### src/rtl/cpu_pkg.sv
// rtl/cpu_pkg.sv - shared constants and loader FSM state type for the instruction memory path
package cpu_pkg;
    localparam int IMEM_DEPTH = 128;
    localparam int WORD_W     = 32;
    localparam int BYTE_W     = 8;

    typedef enum logic [2:0] {
        ST_IDLE,
        ST_HDR,
        ST_DATA,
        ST_CHK,
        ST_DONE,
        ST_ERR
    } imem_ld_state_t;
endpackage

### src/rtl/byte_packer.sv
// rtl/byte_packer.sv - big-endian shift assembly of four stream bytes into one word
import cpu_pkg::*;

module byte_packer (
    input  logic              i_clk,
    input  logic              i_rst_n,
    input  logic              i_clear,
    input  logic              i_accept,
    input  logic [BYTE_W-1:0] i_byte,
    output logic [WORD_W-1:0] o_word,
    output logic [1:0]        o_byte_idx,
    output logic              o_word_valid
);
    logic [WORD_W-1:0] r_shift;
    logic [1:0]        r_idx;

    // o_word already includes the byte on the bus, so a completed word is usable on its accept edge
    assign o_word       = {r_shift[WORD_W-BYTE_W-1:0], i_byte};
    assign o_byte_idx   = r_idx;
    assign o_word_valid = i_accept && (r_idx == 2'd3);

    always_ff @(posedge i_clk or negedge i_rst_n) begin
        if (!i_rst_n) begin
            r_shift <= '0;
            r_idx   <= '0;
        end else if (i_clear) begin
            r_shift <= '0;
            r_idx   <= '0;
        end else if (i_accept) begin
            r_shift <= o_word;
            r_idx   <= r_idx + 2'd1;
        end
    end
endmodule

### src/rtl/imem_loader.sv
// rtl/imem_loader.sv - byte-stream program loader into instruction memory; IMEM_LOADER_CHECKSUM_EN adds a trailing checksum word
import cpu_pkg::*;

module imem_loader #(
    parameter int DEPTH = IMEM_DEPTH,
    parameter int CNT_W = 8
) (
    input  logic              i_clk,
    input  logic              i_rst_n,
    input  logic              i_start,
    input  logic [BYTE_W-1:0] i_rx_data,
    input  logic              i_rx_valid,
    output logic              o_rx_ready,
    output logic              o_mem_write,
    output logic [WORD_W-1:0] o_mem_address,
    output logic [WORD_W-1:0] o_mem_write_data,
    output logic              o_cpu_hold,
    output logic              o_done,
    output logic              o_error
);
`ifdef IMEM_LOADER_CHECKSUM_EN
    localparam imem_ld_state_t ST_AFTER_DATA = ST_CHK;
`else
    localparam imem_ld_state_t ST_AFTER_DATA = ST_DONE;
`endif

    imem_ld_state_t    r_state, w_next_state;
    logic [CNT_W-1:0]  r_word_idx, r_word_count;
    logic [WORD_W-1:0] w_word;
    logic [1:0]        w_byte_idx;
    logic              w_word_valid, w_word_done, w_accept, w_last_word;
    logic              w_clear, w_hdr_load, w_data_write;

    assign w_accept    = i_rx_valid && o_rx_ready;
    assign w_word_done = w_word_valid && (w_byte_idx == 2'd3);
    assign w_last_word = (r_word_idx == r_word_count - CNT_W'(1));

    byte_packer u_packer (
        .i_clk       (i_clk),
        .i_rst_n     (i_rst_n),
        .i_clear     (w_clear),
        .i_accept    (w_accept),
        .i_byte      (i_rx_data),
        .o_word      (w_word),
        .o_byte_idx  (w_byte_idx),
        .o_word_valid(w_word_valid)
    );

`ifdef IMEM_LOADER_CHECKSUM_EN
    logic [WORD_W-1:0] r_sum;

    always_ff @(posedge i_clk or negedge i_rst_n) begin
        if (!i_rst_n) begin
            r_sum <= '0;
        end else if (w_clear) begin
            r_sum <= '0;
        end else if (w_data_write) begin
            r_sum <= r_sum + w_word;
        end
    end
`endif

    always_ff @(posedge i_clk or negedge i_rst_n) begin
        if (!i_rst_n) begin
            r_state <= ST_IDLE;
        end else begin
            r_state <= w_next_state;
        end
    end

    always_comb begin
        w_next_state = r_state;
        w_clear      = 1'b0;
        w_hdr_load   = 1'b0;
        w_data_write = 1'b0;
        o_rx_ready   = 1'b0;
        o_cpu_hold   = 1'b1;
        o_done       = 1'b0;
        o_error      = 1'b0;
        case (r_state)
            ST_IDLE: begin
                if (i_start) begin
                    w_next_state = ST_HDR;
                    w_clear      = 1'b1;
                end
            end
            ST_HDR: begin
                o_rx_ready = 1'b1;
                if (w_word_done) begin
                    if (w_word > WORD_W'(DEPTH)) begin
                        w_next_state = ST_ERR;
                    end else if (w_word == '0) begin
                        w_next_state = ST_AFTER_DATA;
                    end else begin
                        w_next_state = ST_DATA;
                        w_hdr_load   = 1'b1;
                    end
                end
            end
            ST_DATA: begin
                o_rx_ready = 1'b1;
                if (w_word_done) begin
                    w_data_write = 1'b1;
                    if (w_last_word) begin
                        w_next_state = ST_AFTER_DATA;
                    end
                end
            end
`ifdef IMEM_LOADER_CHECKSUM_EN
            ST_CHK: begin
                o_rx_ready = 1'b1;
                if (w_word_done) begin
                    w_next_state = (w_word == r_sum) ? ST_DONE : ST_ERR;
                end
            end
`endif
            ST_DONE: begin
                o_cpu_hold = 1'b0;
                o_done     = 1'b1;
                if (i_start) begin
                    w_next_state = ST_HDR;
                    w_clear      = 1'b1;
                end
            end
            ST_ERR: begin
                o_error = 1'b1;
                if (i_start) begin
                    w_next_state = ST_HDR;
                    w_clear      = 1'b1;
                end
            end
            default: begin
                w_next_state = ST_IDLE;
            end
        endcase
    end

    // Index stops on the last word so the address can never step past the top of memory
    always_ff @(posedge i_clk or negedge i_rst_n) begin
        if (!i_rst_n) begin
            o_mem_write      <= 1'b0;
            o_mem_address    <= '0;
            o_mem_write_data <= '0;
            r_word_idx       <= '0;
            r_word_count     <= '0;
        end else begin
            o_mem_write <= w_data_write;
            if (w_clear) begin
                r_word_idx   <= '0;
                r_word_count <= '0;
            end
            if (w_hdr_load) begin
                r_word_count <= w_word[CNT_W-1:0];
            end
            if (w_data_write) begin
                o_mem_address    <= WORD_W'({r_word_idx, 2'b00});
                o_mem_write_data <= w_word;
                if (!w_last_word) begin
                    r_word_idx <= r_word_idx + CNT_W'(1);
                end
            end
        end
    end
endmodule

### config.mk
export PLATFORM = asap7
export DESIGN_NAME = imem_loader
export DESIGN_NICKNAME = d
export VERILOG_FILES = /design/src/rtl/cpu_pkg.sv /design/src/rtl/byte_packer.sv /design/src/rtl/imem_loader.sv
export SDC_FILE = /design/constraint.sdc
export NUM_CORES = 1
export LEC_CHECK = 0
export BUFFER_PORTS_ARGS = -buffer_cell BUFx2_ASAP7_75t_R
export CORE_ASPECT_RATIO = 1.25
export CORE_MARGIN = 1
export CORE_UTILIZATION = 40
export CORNER = BC
export DETAILED_ROUTE_END_ITERATION = 16
export GPL_TIMING_DRIVEN = 1
export SETUP_SLACK_MARGIN = 10.0
export SYNTH_ARGS = -nofsm -noshare
export SYNTH_HDL_FRONTEND = slang
export SYNTH_HIERARCHICAL = 1
export SYNTH_MINIMUM_KEEP_SIZE = 0
export SYNTH_SLANG_ARGS = --single-unit
### constraint.sdc
# times in ps, capacitances in fF
create_clock -name i_clk -period 450 [get_ports i_clk]
set_clock_uncertainty 15 [all_clocks]
set_input_delay 45 -clock i_clk [delete_from_list [all_inputs] [get_ports i_clk]]
set_output_delay 45 -clock i_clk [all_outputs]
set_load 2 [all_outputs]
==> metrics <==
Reg-to-Reg End r_word_idx[5]$_DFF_PN0_; Final GP Congestion 0.5554; # nets final 632; Ys Warns 33; vias in the first global route roughly 4000; clk buf depth 2; via count roughly 4400; Hold Path Origin i_start; Worst Path Max Fanout 33; Post-Route WL around 1200 um; post-route ant nets 0; total power roughly 0.00072 W; FF-to-FF path depth 12; FF-to-FF Start r_state[0]$_DFFE_PN0P_; iteration count of the initial detailed-routing pass 3; Core Util, Final ~47%; Starting Density 41.04%; gr usage total roughly 6.8%; Tmin final about 350 ps; final setup TNS 0 ps; Synth top cells by count INVx1 (87), DFFASRHQNx1 (86), BUFx2 (50), AO21x1 (42), AND2x2 (38); Distinct cells, synth 34; power per standard cell area between 9000 and 10000 nW/um^2; Cell Rows 53; cts bufs inserted 9; clk slew on worst S/H paths 19 ps; CTS tree done; post-synthesis sequential area ratio 47.82%; Synth Flop Type DFFASRHQNx1; Final Cycle Share roughly 78%; DRC viols 0; Post-synth ARST share 100.0%; syn avg cell area around 0.14 um^2; status complete, no violations; Vert. Die Dim ~17 um; FMAX between 2000 and 3000 MHz; starting DRC count in detailed routing between 100 and 150; Area Overhead vs Synth 13.92%; I/O Buffers 56; total of max-cap violations 0; share of cells above drive strength 1 between 30% and 40%; P_leak around 38 nW; count leader, synth INVx1; Fin. Hold Viols 0; CP Data Arrival Time approximately 370 ps; share of the synthesized area in the top cell type 47.82%; CP required between 400 and 500 ps; largest net degree at the start of global routing 60; Reg2Reg Setup Slack roughly 100 ps; VDD IR max 0.002235 V; Slew Limit Fails 0; post-route setup slack a little under 100 ps; Root Driver BUFx4; Worst Tran Pin Value 198.2 ps; CP Class flop to flop; worst min path class primary input to flop; WHS Endpoint r_state[2]$_DFFE_PN0P_; post-CTS setup buffers 0; dpl hpwl between 800 and 900 um; I/O pins 81; Crit. End Element flop; first-pass GRT wire length 1961 um; post-cts sizing count 0; Clock Latency Late Sink a little under 50 ps; remaining global-route overflow 0; pre-CTS setup slack 105.5 ps; Syn Inst Count around 490; RSZ-0062 raised after global routing no; Via density roughly 6; endpoints failing setup 0; startpoint types flop; Mapped Area about 70 um^2; hold depth 3; H-tree levels 3; leading area contributor after synthesis DFFASRHQNx1; Worst slew margin between 30% and 40%; Area contributors post-synth DFFASRHQNx1 (48%), INVx1 (5.6%), AO21x1 (5.4%), BUFx2 (5.3%), OA211x2 (5.0%); flops & latches, synth 86; Ant. Diodes 0; WL/cell around 1.7 um; die footprint 227.0 um^2; clk sinks 86; die width 13.68 um; core area 166.1 um^2; Post-CTS Hold Buffers 8
## power breakdown
group | total [W] | switching (W) | internal [W]
clock network | 0.000186 | 0.0000952 | 0.0000907
logic | 0.000252 | 0.000140 | 0.000112
registers | 0.000282 | 0.0000360 | 0.000246
total | 0.000720 | 0.000271 | 0.000449
## metal layers
metal | track usage (%) | routed length [um] | vias to the layer above | share of wire, %
M1 | - | - | 1693 | -
M2 | 15.81 | 497 | 2448 | 41
M3 | 12.67 | 583 | 204 | 48
M4 | 2.392 | 102 | 48 | 8.3
M5 | 2.622 | 42 | 0 | 3.4
M6 | 0 | 0 | 0 | 0
M7 | 0 | 0 | - | 0
## cell families after synthesis
logic type / Yosys count / share of synthesized area [%]
flops: 86 / 47.82
xor+xnor: 11 / 2.588
compound gates: 106 / 16.25
buf+inv: 148 / 13.41
simple gates: 139 / 19.74
other cells: 3 / 0.1925
## layout make-up
class | count | area (um^2)
flip-flops and latches | 86 | 32.60
repair buffers | 69 | 5.103
tie cells | 110 | 4.811
multi-input cells | 256 | 26.30
inverters | 88 | 3.951
well taps | 106 | 3.091
clock inverters | 2 | 0.1604
clock buffers | 14 | 1.648
fillers | 893 | 88.47
## worst max-delay path by stage
stage	from	endpoint	slack, ps	cells after the start
final	r_state[0]$_DFFE_PN0P_	r_word_idx[5]$_DFF_PN0_	99	12
after global routing	r_state[0]$_DFFE_PN0P_	r_word_idx[5]$_DFF_PN0_	89	12
after CTS	r_state[0]$_DFFE_PN0P_	r_word_idx[5]$_DFF_PN0_	101	12
after detailed placement	r_state[0]$_DFFE_PN0P_	r_word_idx[5]$_DFF_PN0_	105	12
after global placement	r_state[0]$_DFFE_PN0P_	r_word_idx[5]$_DFF_PN0_	109	12
after floorplan	r_state[0]$_DFFE_PN0P_	o_mem_write_data[23]$_DFFE_PN0P_	108	16
## layout by cell type, fill, tap and decap left out, types with 2 or more instances in the layout
cell type and instances:
AO21x1 42, AO32x1 3, TIEHIx1 86, OR4x1 10
AOI21x1 3, XNOR2x2 7, AND2x2 38, AND3x1 15
INVx1 87, XOR2x2 4, OAI21x1 7, BUFx4 9
BUFx2 66, DFFASRHQNx1 86, BUFx3 5, TIELOx1 24
BUFx8 2, OA211x2 29, AND5x1 2, AND4x1 2
OA21x2 15, NOR3x1 10, OR2x2 3, AO21x2 5
OR3x1 8, NAND2x1 37, NOR2x1 9, AO31x2 2
OR5x1 2
## flip-flops by register name, indices dropped and copies added (netlist names)
register	count
o_mem_address	8
o_mem_write	1
o_mem_write_data	32
r_state	3
r_word_count	8
r_word_idx	8
u_packer/o_byte_idx	2
u_packer/r_shift	24
## worst max-delay path: stages, from the launching register on
cell and delay, ps:
DFFASRHQNx1 61, XOR2x2 34, AND3x1 33, INVx8 13, OR3x1 25, INVx1 7, AND3x1 20, INVx1 8
OR3x1 23, INVx1 10, BUFx3 36, AO31x2 25, AND3x1 17
## stage by stage
step           cell area, um^2  hold WS (ps)  std cells
6_report                 77.67         4.293        731
5_1_grt                  77.67        0.6567        731
4_1_cts                  77.67         1.803        731
3_5_place_dp             75.28         32.66        707
3_3_place_gp             75.28         32.79        707
2_1_floorplan            72.86         13.10        600
(Power assumes the default switching activity.)
